### src/rtl/bcd_to_binary_seq.sv
// Sequential BCD-to-binary converter (reverse double dabble).
// Optional input digit check: define BCD_DIGIT_CHECK_EN.
module bcd_to_binary_seq #(
  parameter int DIGITS = 3,
  parameter int BIN_W  = 10
) (
  input  logic                  clk,
  input  logic                  rst,
  input  logic                  start,
  input  logic [4*DIGITS-1:0]   bcd_in,
  output logic                  busy,
  output logic                  done,
  output logic [BIN_W-1:0]      bin_out,
  output logic                  err
);

  localparam int BW = 4 * DIGITS;
  localparam int CW = $clog2(BIN_W + 1);

  typedef enum logic {
    IDLE,
    SHIFT
  } state_t;

  state_t           state;
  state_t           state_d;
  logic [BW-1:0]    bcd_reg;
  logic [BW-1:0]    bcd_d;
  logic [BW-1:0]    bcd_step;
  logic [BIN_W-1:0] res_reg;
  logic [BIN_W-1:0] res_d;
  logic [BIN_W-1:0] res_step;
  logic [BIN_W-1:0] bin_d;
  logic [CW-1:0]    cnt;
  logic [CW-1:0]    cnt_d;
  logic             busy_d;
  logic             done_d;
  logic             last;
  logic             reject;

`ifdef BCD_DIGIT_CHECK_EN
  logic err_q;
  logic err_d;

  // Flag any input digit above 9 so the job is rejected up front
  always_comb begin
    reject = 1'b0;
    for (int i = 0; i < DIGITS; i++) begin
      if (bcd_in[4*i +: 4] > 4'd9) begin
        reject = 1'b1;
      end
    end
  end

  assign err = err_q;
`else
  assign reject = 1'b0;
  assign err    = 1'b0;
`endif

  // One iteration: shift the pair right, then correct digits >= 8 by -3
  always_comb begin
    bcd_step = bcd_reg >> 1;
    res_step = {bcd_reg[0], res_reg[BIN_W-1:1]};
    for (int i = 0; i < DIGITS; i++) begin
      if (bcd_step[4*i+3]) begin
        bcd_step[4*i +: 4] = bcd_step[4*i +: 4] - 4'd3;
      end
    end
  end

  assign last = (cnt == CW'(BIN_W - 1));

  // Next-state and next-register values for the controller and datapath
  always_comb begin
    state_d = state;
    bcd_d   = bcd_reg;
    res_d   = res_reg;
    cnt_d   = cnt;
    busy_d  = busy;
    done_d  = 1'b0;
    bin_d   = bin_out;
`ifdef BCD_DIGIT_CHECK_EN
    err_d   = err_q;
`endif
    unique case (state)
      IDLE: begin
        if (start) begin
          if (reject) begin
            done_d = 1'b1;
            bin_d  = '0;
            busy_d = 1'b0;
`ifdef BCD_DIGIT_CHECK_EN
            err_d  = 1'b1;
`endif
          end else begin
            bcd_d   = bcd_in;
            res_d   = '0;
            cnt_d   = '0;
            busy_d  = 1'b1;
            state_d = SHIFT;
          end
        end
      end
      SHIFT: begin
        bcd_d = bcd_step;
        res_d = res_step;
        cnt_d = cnt + CW'(1);
        if (last) begin
          bin_d   = res_step;
          done_d  = 1'b1;
          busy_d  = 1'b0;
          state_d = IDLE;
`ifdef BCD_DIGIT_CHECK_EN
          err_d   = 1'b0;
`endif
        end
      end
      default: begin
        state_d = IDLE;
        busy_d  = 1'b0;
      end
    endcase
  end

  // State and datapath registers, cleared asynchronously
  always_ff @(posedge clk or posedge rst) begin
    if (rst) begin
      state   <= IDLE;
      bcd_reg <= '0;
      res_reg <= '0;
      cnt     <= '0;
      busy    <= 1'b0;
      done    <= 1'b0;
      bin_out <= '0;
`ifdef BCD_DIGIT_CHECK_EN
      err_q   <= 1'b0;
`endif
    end else begin
      state   <= state_d;
      bcd_reg <= bcd_d;
      res_reg <= res_d;
      cnt     <= cnt_d;
      busy    <= busy_d;
      done    <= done_d;
      bin_out <= bin_d;
`ifdef BCD_DIGIT_CHECK_EN
      err_q   <= err_d;
`endif
    end
  end

endmodule

### config.mk
export PLATFORM = asap7
export DESIGN_NAME = bcd_to_binary_seq
export DESIGN_NICKNAME = d
export VERILOG_FILES = /design/src/rtl/bcd_to_binary_seq.sv
export SDC_FILE = /design/constraint.sdc
export NUM_CORES = 1
export LEC_CHECK = 0
export ABC_CLOCK_PERIOD_IN_PS = 598
export BUFFER_PORTS_ARGS = -buffer_cell BUFx2_ASAP7_75t_R
export CAP_MARGIN = 20
export CELL_PAD_IN_SITES_DETAIL_PLACEMENT = 2
export CELL_PAD_IN_SITES_GLOBAL_PLACEMENT = 2
export CORE_UTILIZATION = 42
export CORNER = TC
export DETAILED_ROUTE_END_ITERATION = 12
export MAX_ROUTING_LAYER = M5
export PLACE_DENSITY_LB_ADDON = 0.1
export RECOVER_POWER = 50
export SETUP_SLACK_MARGIN = 40.0
export SYNTH_ARGS = -nofsm -noshare
export SYNTH_HDL_FRONTEND = slang
export SYNTH_SLANG_ARGS = --single-unit
### constraint.sdc
# times in ps, capacitances in fF
create_clock -name clk -period 598 [get_ports clk]
set_input_delay 29.9 -clock clk [delete_from_list [all_inputs] [get_ports clk]]
set_output_delay 29.9 -clock clk [all_outputs]
set_load 0.5 [all_outputs]
; Word level (Yosys, flattened, before mapping)
; Index checks and enable logic that the tools add are counted.
[word_totals]
elab_cells = 34
register_bits = 39
out_inout_bits = 13
inputBits = 15
[op_classes]
n_eq_ne = 3
n_reduce_logical = 2
add_sub_neg = 3
n_bitwise = 1
mux = 18
[ops]
columns = op, n
row1 = two-way mux 10 bit, 3
row2 = case mux 12 bit (2 select lines), 1
row3 = case mux 10 bit (2 select lines), 1
row4 = two-way mux 12 bit, 1
row5 = two-way mux 4 bit, 3
row6 = case mux 4 bit (2 select lines), 1
row7 = subtractor 4 x 2 -> 4 bit (second input constant), 2
row8 = case mux 1 bit (2 select lines), 3
row9 = two-way mux 1 bit, 5
row10 = adder 4 x 1 -> 4 bit (second input constant), 1
row11 = equality test 4 bit (second input constant), 1
row12 = AND reduction 2 bit, 2
row13 = inequality test 2 x 1 -> 1 bit (second input constant), 1
row14 = inequality test 2 bit (second input constant), 1
row15 = inverter 1 bit, 1

; Depth between registers and ports, before layout
; Gate-level depths: netlist of the first run.
[logic_depth]
depth_word = 3
mapped_depth = 6
mapped_depth_nobuf = 5

; Worst setup path after synthesis of the first run
; No wires, ideal clock.
[synth_path]
kind = flip-flop to flip-flop
start = reg cnt[0]
end = reg bin_out[1]
path_buffers = 1
setup_slack_ps = 381.8
arrival_ps = 197.4
stages_incl_launch_ff = 5
path_cell_list = DFFASRHQNx1 OR5x2 INVx4 BUFx6f OA21x2
[synth_between]
elab_chain_cells = 3
[synth_rtl]
columns = element, line_no
row1 = start: declaration, 34  ; logic [CW-1:0] cnt;
row2 = start signal: assignment, 143  ; cnt <= cnt_d;
row3 = equality test 4 bit, 72  ; assign last = (cnt == CW'(BIN_W - 1));
row4 = inequality test 2 x 1 -> 1 bit (no line), --
row5 = AND reduction 2 bit (no line), --
row6 = end signal: assignment, 146  ; bin_out <= bin_d;
row7 = end: declaration, 13  ; output logic [BIN_W-1:0] bin_out,
; Every way passes these cells.
; A chain may end at the register's enable or synchronous reset.

; Worst setup path after layout of the first run
[layout_path]
start = reg state
end = reg cnt[1]
[layout_between]
elab_chain_cells = 2
[layout_rtl]
columns = element, line_no
row1 = start: declaration, 25  ; state_t state;
row2 = start signal: assignment, 140  ; state <= state_d;
row3 = inverter 1 bit, --
row4 = case mux 4 bit (2 select lines) or inequality test 2 bit (tied branches), --
; Parallel ways exist; a longest one is shown, timed or not.

==> reports/results.ini, run 1 <==
[routing]
vias = 1788
routed.top_layer = M5
wirelength_m2_um = 202
ant_nets = 0
wl_per_cell_um = 1.72
drtIter0Drc = 62
via_per_inst = 5.94
first_pass_iters = 3
route.m3.wl_um = 277
wirelength_um = 519
drc = 0
wl_m4_um = 22

[critical_path]
cp.arrival_ps = 376
r2r_start = state
crit_type = flop to flop
critPathMaxFanout = 29
reg2reg_slack_ps = 261
ff2ff_path_depth = 5
cp_data_required_time_ps = 637
startpoint = state
crit_path_start_kind = flop
setup.worst_path.end = cnt[1]
r2r_end = cnt[1]
worstSetupEndpointType = flop

[sta]
worst_pin_slew_ps = 193
rsz0062_at_grt = false
maxClockFrequency_mhz = 2970
max_slew_margin_pct = 39.6
fin_skew_ps = 4.70
finalHoldViolations = 0
setup_viol = 0
fin_crit_sh_pct = 56.3
fin_crit_ps = 337
finalSetupTns_ps = 0
final-max-slew-violation-count = 0

[floorplanning]
die-area_um2 = 102
rows = 29
chipWidth_um = 10.1
initial_core_util_pct = 43.5
ios = 28
dieHeight_um = 10.1
fp.coreArea_um2 = 63.0

[synth]
synth_common_cells = DFFASRHQNx1 (38), NAND2x1 (23), INVx1 (19)
synth_most_common_cell = DFFASRHQNx1
syn_area_um2 = 27.4
synth.area.top_cells = DFFASRHQNx1 (53%), NAND2x1 (7.3%), OAI21x1 (6.8%)
seq_area_frac_synth_pct = 52.6
synth_fa_ha_area_share_pct = 0
synth.distinct_cells = 22
ys_warn_count = 1
syn_inst = 180
ys_ff_latch = 38
synth_compound_area_share_pct = 21.6
syn_area_per_cell_um2 = 0.152
ys.flop_type = DFFASRHQNx1
async_flop_share_pct = 100
synth_area_leader_cell = DFFASRHQNx1
synth_top_area_share_pct = 52.6
yosys.area_share.simple_pct = 15.5
synth_xor_area_share_pct = 2.34
synth_comb_area_leader = compound AO/OA/AOI/OAI gates

[clock_tree]
cts_hold_buffers = 1
clock_latency_ps = 53
cts_tree = built
cts_num_sinks = 38
clk_pin_slew_worst_paths_ps = 36
cts_made_buffers = 5
clockRootBuffer = BUFx2
cts_max_level = 2
cts_setup_buffers = 0
clockBufferDepth = 2
post_cts_resize_count = 0

[power]
power_density_nw_per_um2 = 10600
power.leakage_uw = 0.0204
ir_drop_uv = 1850

[place]
place_hpwl_um = 368
placed_cell_area_um2 = 31.7
io_buffer_count = 26
gp_congestion = 0.503

[grt]
grtUsageTotal_pct = 8.64
globalRouteOverflowTotal = 0
grt_pass1_wl_um = 844
grt_max_degree = 39
grt_pass1_vias = 1806

[final_layout]
regArea_um2 = 14.4
fillCellCount = 428
largest_reg_flops = 12
drive_above_1_share_pct = 29.6
antennaDiodeCount = 0
fin_nets = 257
area.growth.synth_to_final_pct = 18.9
final_area_um2 = 32.6
multiInputGateArea_um2 = 10.8

[min_path]
worstHoldStart = bcd_in[5]
hold_depth = 3
hold_path.class = primary input to flop

[run]
maxCapViolCount = 0

[run_status]
outcome = finished clean

placed cells by master, fill, tap and decap left out, types with 2 or more instances in the layout:
cell | Yosys | routed
DFFASRHQNx1 | 38 | 38
TIEHIx1 | 1 | 38
BUFx2 | 8 | 34
NAND2x1 | 23 | 23
INVx1 | 19 | 19
OA21x2 | 17 | 17
OR3x1 | 16 | 16
OAI21x1 | 16 | 16
AO21x1 | 9 | 9
OA211x2 | 8 | 8
AOI21x1 | 5 | 5
XNOR2x2 | 4 | 4
NOR2x1 | 3 | 3
AND3x1 | 3 | 3
INVx2 | 2 | 2
AND2x2 | 2 | 2
BUFx10 | 0 | 2
critical path, stage by stage, from the launching register on:
cell,delay (ps)
DFFASRHQNx1,60
BUFx2,60
INVx1,118
NAND2x1,34
AO21x1,32
NAND2x1,12
worst min-delay path by stage:
| stage | endpoint | slack [ps] |
|---|---|---|
| floorplan | bcd_reg[11] | 49 |
| global placement | bcd_reg[8] | 55 |
| detailed placement | bcd_reg[8] | 57 |
| CTS | bcd_reg[3] | 8 |
| global route | bcd_reg[5] | 5 |
| finish | bcd_reg[5] | 10 |
metrics by stage:
step | util, % | total power, µW | hold slack [ps] | worst slack, ps | std cells
floorplan | - | 274 | 48.5 | 382 | 217
global placement | 50.3 | 294 | 55.4 | 296 | 292
detailed placement | 50.3 | 300 | 57.4 | 290 | 292
CTS | 51.8 | 347 | 7.83 | 290 | 301
global route | 51.7 | 358 | 4.79 | 249 | 301
finish | 51.7 | 344 | 9.98 | 261 | 301
logic make-up after synthesis:
kind of cell           after synthesis
other                                2
buffers and inverters               33
AO/OA/AOI/OAI                       55
flip-flops                          38
AND/OR/NAND/NOR                     48
XOR/XNOR                             4
final cells by class:
cell class,count,area share [%]
timing repair buffer,29,6.49
clock buffer,7,2.37
tie,39,5.23
clock inverter,1,0.224
sequential,38,44.2
tap,58,5.19
multi-input combinational,107,33.1
inverter,22,3.18
report_power, final:
part           internal, µW  switching [µW]  total, µW
Clock                  23.2            25.3       48.4
Combinational          74.8            62.6        137
Sequential              124            33.9        158
Total                   222             122        344
layer usage:
metal	global-route usage, %	vias up
M7	-	-
M6	-	0
M5	1.69	0
M4	1.91	16
M3	14.9	56
M2	13.6	1042
M1	-	674
Power figures use the tool's default switching activity.
==> run 2, diff against run 1 <==
Settings changed: ABC_AREA from default to 1, ABC_CLOCK_PERIOD_IN_PS 598 to 310, CORE_UTILIZATION 42 to 40.
Clock period 598 ps to 310 ps, I/O delays scaled along.
==> run 2 against run 1 <==
- register-to-register slack lost 210 ps
- sequential cell count is the same
- clock power grew 64%
- critical path type unchanged
- critical endpoint is now cnt[3]
- largest power group is now combinational logic
==> reports/results.ini, run 2 <==
[run_status]
outcome = finished clean

[power]
swShare_pct = 42.2
pwr-share-seq_pct = 39.4
power_density_nw_per_um2 = 17300
p_switching_uw = 270
power_frac_comb_pct = 48.1
power.leakage_uw = 0.0241
ir_drop_uv = 3370
p_clk_share_pct = 12.4
internal-power_uw = 370

[sta]
fin_ws_ps = 55.7
maxClockFrequency_mhz = 3930
setup_viol = 0
finalHoldViolations = 0
fin_crit_sh_pct = 82.0
final-max-slew-violation-count = 0
rsz0062_at_grt = false
max_slew_margin_pct = 47.1
worst_pin_slew_ps = 169
fin_skew_ps = 6.41
finalSetupTns_ps = 0
holdWs_ps = 1.07
fin_crit_ps = 254

[clock_tree]
cts_made_buffers = 5
clk_pin_slew_worst_paths_ps = 40
cts_num_sinks = 38
cts_tree = built
clockRootBuffer = BUFx2
clockBufferDepth = 2
cts_max_level = 2
clock_latency_ps = 54

[synth]
synth_top_area_share_pct = 48.3
syn_area_per_cell_um2 = 0.155
ys_ff_latch = 38
synth_area_leader_cell = DFFASRHQNx1
synth_most_common_cell = DFFASRHQNx1
syn_inst = 192
synth_compound_area_share_pct = 20.7
synth_comb_area_leader = compound AO/OA/AOI/OAI gates
synth_fa_ha_area_share_pct = 0
synth_xor_area_share_pct = 1.61
seq_area_frac_synth_pct = 48.3
synth.area.top_cells = DFFASRHQNx1 (48%), OAI21x1 (8.6%), NAND2x2 (7.8%)
synth.distinct_cells = 26
synth_common_cells = DFFASRHQNx1 (38), INVx1 (37), OAI21x1 (22)
syn_area_um2 = 29.8
async_flop_share_pct = 100
ys.flop_type = DFFASRHQNx1
yosys.area_share.simple_pct = 19.2
ys_warn_count = 1

[place]
pre_cts_slack_ps = 57.8
gp_congestion = 0.503
io_buffer_count = 26
place_hpwl_um = 404

[floorplanning]
die-area_um2 = 113
rows = 31
fp.coreArea_um2 = 71.9
ios = 28
chipWidth_um = 10.6
dieHeight_um = 10.6
initial_core_util_pct = 41.5

[final_layout]
final_core_util_pct = 51.4
final_common_cell = BUFx2
fin_nets = 297
largest_reg_flops = 12
area.growth.synth_to_final_pct = 23.9
drive_above_1_share_pct = 37.1
final_cell_mix = BUFx2 (55), DFFASRHQNx1 (38), TIEHIx1 (38), INVx1 (37), OAI21x1 (22)
antennaDiodeCount = 0

[grt]
grt_pass1_wl_um = 970
globalRouteOverflowTotal = 0
grtUsageTotal_pct = 8.80
grt_pass1_vias = 2032
grt_max_degree = 39

[routing]
wl_m4_um = 24
wirelength_m2_um = 211
vias = 1907
wirelength_um = 557
first_pass_iters = 2
drtIter0Drc = 25
via_per_inst = 5.53
drc = 0
wl_per_cell_um = 1.61
route.m3.wl_um = 306
ant_nets = 0

[critical_path]
cp_data_required_time_ps = 345
crit_type = flop to flop
critPathMaxFanout = 13
crit_path_start_kind = flop
cp.arrival_ps = 289
worstSetupEndpointType = flop

[run]
maxCapViolCount = 0

[min_path]
hold_path.class = primary input to flop

==> run 2: metrics by stage <==
step	power, µW	cell area, µm²	instances
floorplan	520	31.4	229
global placement	558	34.5	313
detailed placement	563	34.5	313
CTS	645	36.8	344
global route	670	36.9	345
finish	640	36.9	345
==> run 2: what timing repair did <==
item                       CTS  global route
setup endpoints to repair    0             1
resized for setup            0             0
hold endpoints to repair    43             0
hold buffers                23             0
setup buffers                0             1
==> run 2: layer usage <==
layer | GRT usage (%) | part of all wire (%)
M2 | 13.5 | 38
M3 | 15.2 | 55
M4 | 2.10 | 4.3
M5 | 1.77 | 2.5
M6 | - | 0
M7 | - | 0
==> run 2: power by group through the flow <==
stage	logic (µW)	clock network (µW)	registers [µW]
after detailed placement	304	0	259
after global placement	301	0	257
after global routing	328	84.7	257
final	308	79.5	253
after floorplan	268	0	251
after CTS	310	80.5	254
==> run 2: final timing paths <==
kind,from,to,slack [ps],cells after the start
max reg2reg,state,cnt[3],56,5
min reg2reg,bcd_reg[10],bcd_reg[10],56,1
min,start,bcd_reg[7],1,4
min in group asynchronous,rst,bin_out[5],30,4
max,state,cnt[3],56,5
max in group asynchronous,rst,res_reg[9],242,4
==> run 2: worst max-delay path, cell delays in order, from the launching register on <==
cell	delay, ps
DFFASRHQNx1	85
BUFx3	41
AND2x2	51
NOR2x1	22
OAI21x1	15
NAND2x1	15
==> run 2: final cells by class <==
type / count / area, µm²
timing repair buffer: 56 / 4.17
tap: 62 / 1.81
sequential: 38 / 14.4
fill: 505 / 34.9
clock inverter: 2 / 0.146
multi-input combinational: 103 / 12.4
clock buffer: 6 / 0.539
tie: 39 / 1.71
inverter: 39 / 1.76
==> run 2: cell families after synthesis <==
kind of cell	Yosys count
other	2
XOR/XNOR	3
AO/OA/AOI/OAI	49
buffers and inverters	49
AND/OR/NAND/NOR	51
flip-flops	38
==> run 3, diff against run 2 <==
Settings changed: ABC_CLOCK_PERIOD_IN_PS 310 to 250.
Clock period 310 ps to 250 ps, I/O delays scaled along.
==> run 3 against run 2 <==
- clock skew down 1.9 ps
- global-route usage increased by 0.57 points
- wire length up 8.4%
- critical path depth up 2
- sequential share of layout area is 1.6 points lower
- setup slack got worse by 9.2 ps
- cell count increased by 3.8%
- die area unchanged
- critical endpoint is now bin_out[5]
- highest routed layer unchanged
==> reports/results.ini, run 3 (same netlist as run 2, synthesis figures left out) <==
[run_status]
outcome = finished clean

[routing]
via_per_inst = 5.55
wirelength_m2_um = 220
drc = 0
wl_per_cell_um = 1.69
ant_nets = 0
wirelength_um = 604
route.m3.wl_um = 342
drtIter0Drc = 28
wl_m4_um = 26
vias = 1987
first_pass_iters = 2

[grt]
grt_pass1_wl_mm = 1.02
grtUsageTotal_pct = 9.37
grt_pass1_vias = 2111
grt_max_degree = 39
globalRouteOverflowTotal = 0

[power]
power.leakage_uw = 0.0270
total_power_uw = 853
power_density_nw_per_um2 = 22200
ir_drop_uv = 3990

[sta]
fin_crit_ps = 203
rsz0062_at_grt = true
fin_ws_ps = 46.5
max_slew_margin_pct = 44.5
fin_crit_sh_pct = 81.4
finalSetupTns_ps = 0
fin_skew_ps = 4.53
setup_viol = 0
holdWs_ps = 7.58
worst_pin_slew_ps = 178
maxClockFrequency_mhz = 4910
finalHoldViolations = 0
final-max-slew-violation-count = 0

[final_layout]
fillCellCount = 494
drive_above_1_share_pct = 39.9
area.growth.synth_to_final_pct = 29.1
final_common_cell = BUFx2
final_cell_mix = BUFx2 (57), DFFASRHQNx1 (38), TIEHIx1 (38), INVx1 (37), OAI21x1 (22)
antennaDiodeCount = 0
fin_nets = 310
largest_reg_flops = 12
instances_no_fill = 358

[clock_tree]
cts_made_buffers = 5
cts_max_level = 2
clock_latency_ps = 53
clockRootBuffer = BUFx2
cts_num_sinks = 38
cts_tree = built
clockBufferDepth = 2
clk_pin_slew_worst_paths_ps = 34

[place]
pre_cts_slack_ps = 18.5
gp_congestion = 0.505
io_buffer_count = 26
place_hpwl_um = 388
place_inst = 315

[critical_path]
crit_type = flop to flop
startpoint = state
setup.worst_path.end = bin_out[5]
r2r_end = bin_out[5]
ff2ff_path_depth = 7
worstSetupEndpointType = flop
cp_data_required_time_ps = 287
r2r_start = state
crit_path_start_kind = flop
cp.arrival_ps = 240
critPathMaxFanout = 6
reg2reg_slack_ps = 47

[floorplanning]
initial_core_util_pct = 41.5
fp.coreArea_um2 = 71.9
chipWidth_um = 10.6
dieHeight_um = 10.6
die-area_um2 = 113
rows = 31
ios = 28

[min_path]
hold_path.class = primary input to flop

[run]
maxCapViolCount = 0

==> run 3: worst min path at each step <==
stage                              to       start  slack (ps)  cells after the start
after floorplan           bcd_reg[10]  bcd_in[10]          16                      2
after global placement    bcd_reg[10]  bcd_in[10]          36                      3
after detailed placement  bcd_reg[10]  bcd_in[10]          36                      3
after CTS                  bcd_reg[9]       start           5                      3
after global routing       bcd_reg[8]       start           4                      3
final                      bcd_reg[9]       start           8                      3
==> run 3: what timing repair did <==
item | 4_1_cts | 5_1_grt
pin swaps | 1 | 0
gates resized for setup | 1 | 4
hold endpoints to repair | 50 | 0
setup endpoints to repair | 36 | 18
hold buffers | 24 | 0
setup buffers | 8 | 3
==> run 3: through the flow <==
step / instance area [µm²] / util (%)
after floorplan: 31.4 / -
after global placement: 34.7 / 48.2
after detailed placement: 34.7 / 48.2
after CTS: 38.1 / 53.0
after global routing: 38.5 / 53.5
final: 38.5 / 53.5
==> run 3: worst max-delay path, stage by stage, from the launching register on <==
cell	delay [ps]
DFFASRHQNx1	67
BUFx3	29
NOR2x2	14
INVx3	12
NOR2x2	15
BUFx6f	26
NAND2x2	12
NAND2x2	10
==> run 3: per-layer routing <==
metal / part of all wire (%) / up-vias / GRT usage [%]
M4: 4.3 / 20 / 2.21
M3: 57 / 63 / 16.7
M1: - / 767 / -
M5: 2.5 / 0 / 2.11
M2: 36 / 1137 / 13.5
M6: 0 / 0 / -
M7: 0 / - / -
==> run 3: power breakdown <==
group,internal (µW),leakage (µW),total [µW],switching (µW)
registers,262,0.00616,307,45.5
logic,192,0.0198,432,240
clock network,54.3,0.000955,113,58.9
==> run 3: layout make-up <==
class                           instances  area (µm²)  share of cell area, %
Sequential cell                        38        14.4                   37.5
Multi-Input combinational cell        103        12.4                   32.3
Timing Repair Buffer                   69        5.53                   14.4
Tap cell                               62        1.81                   4.70
Inverter                               39        1.76                   4.59
Tie cell                               39        1.71                   4.44
Clock buffer                            8       0.816                   2.12
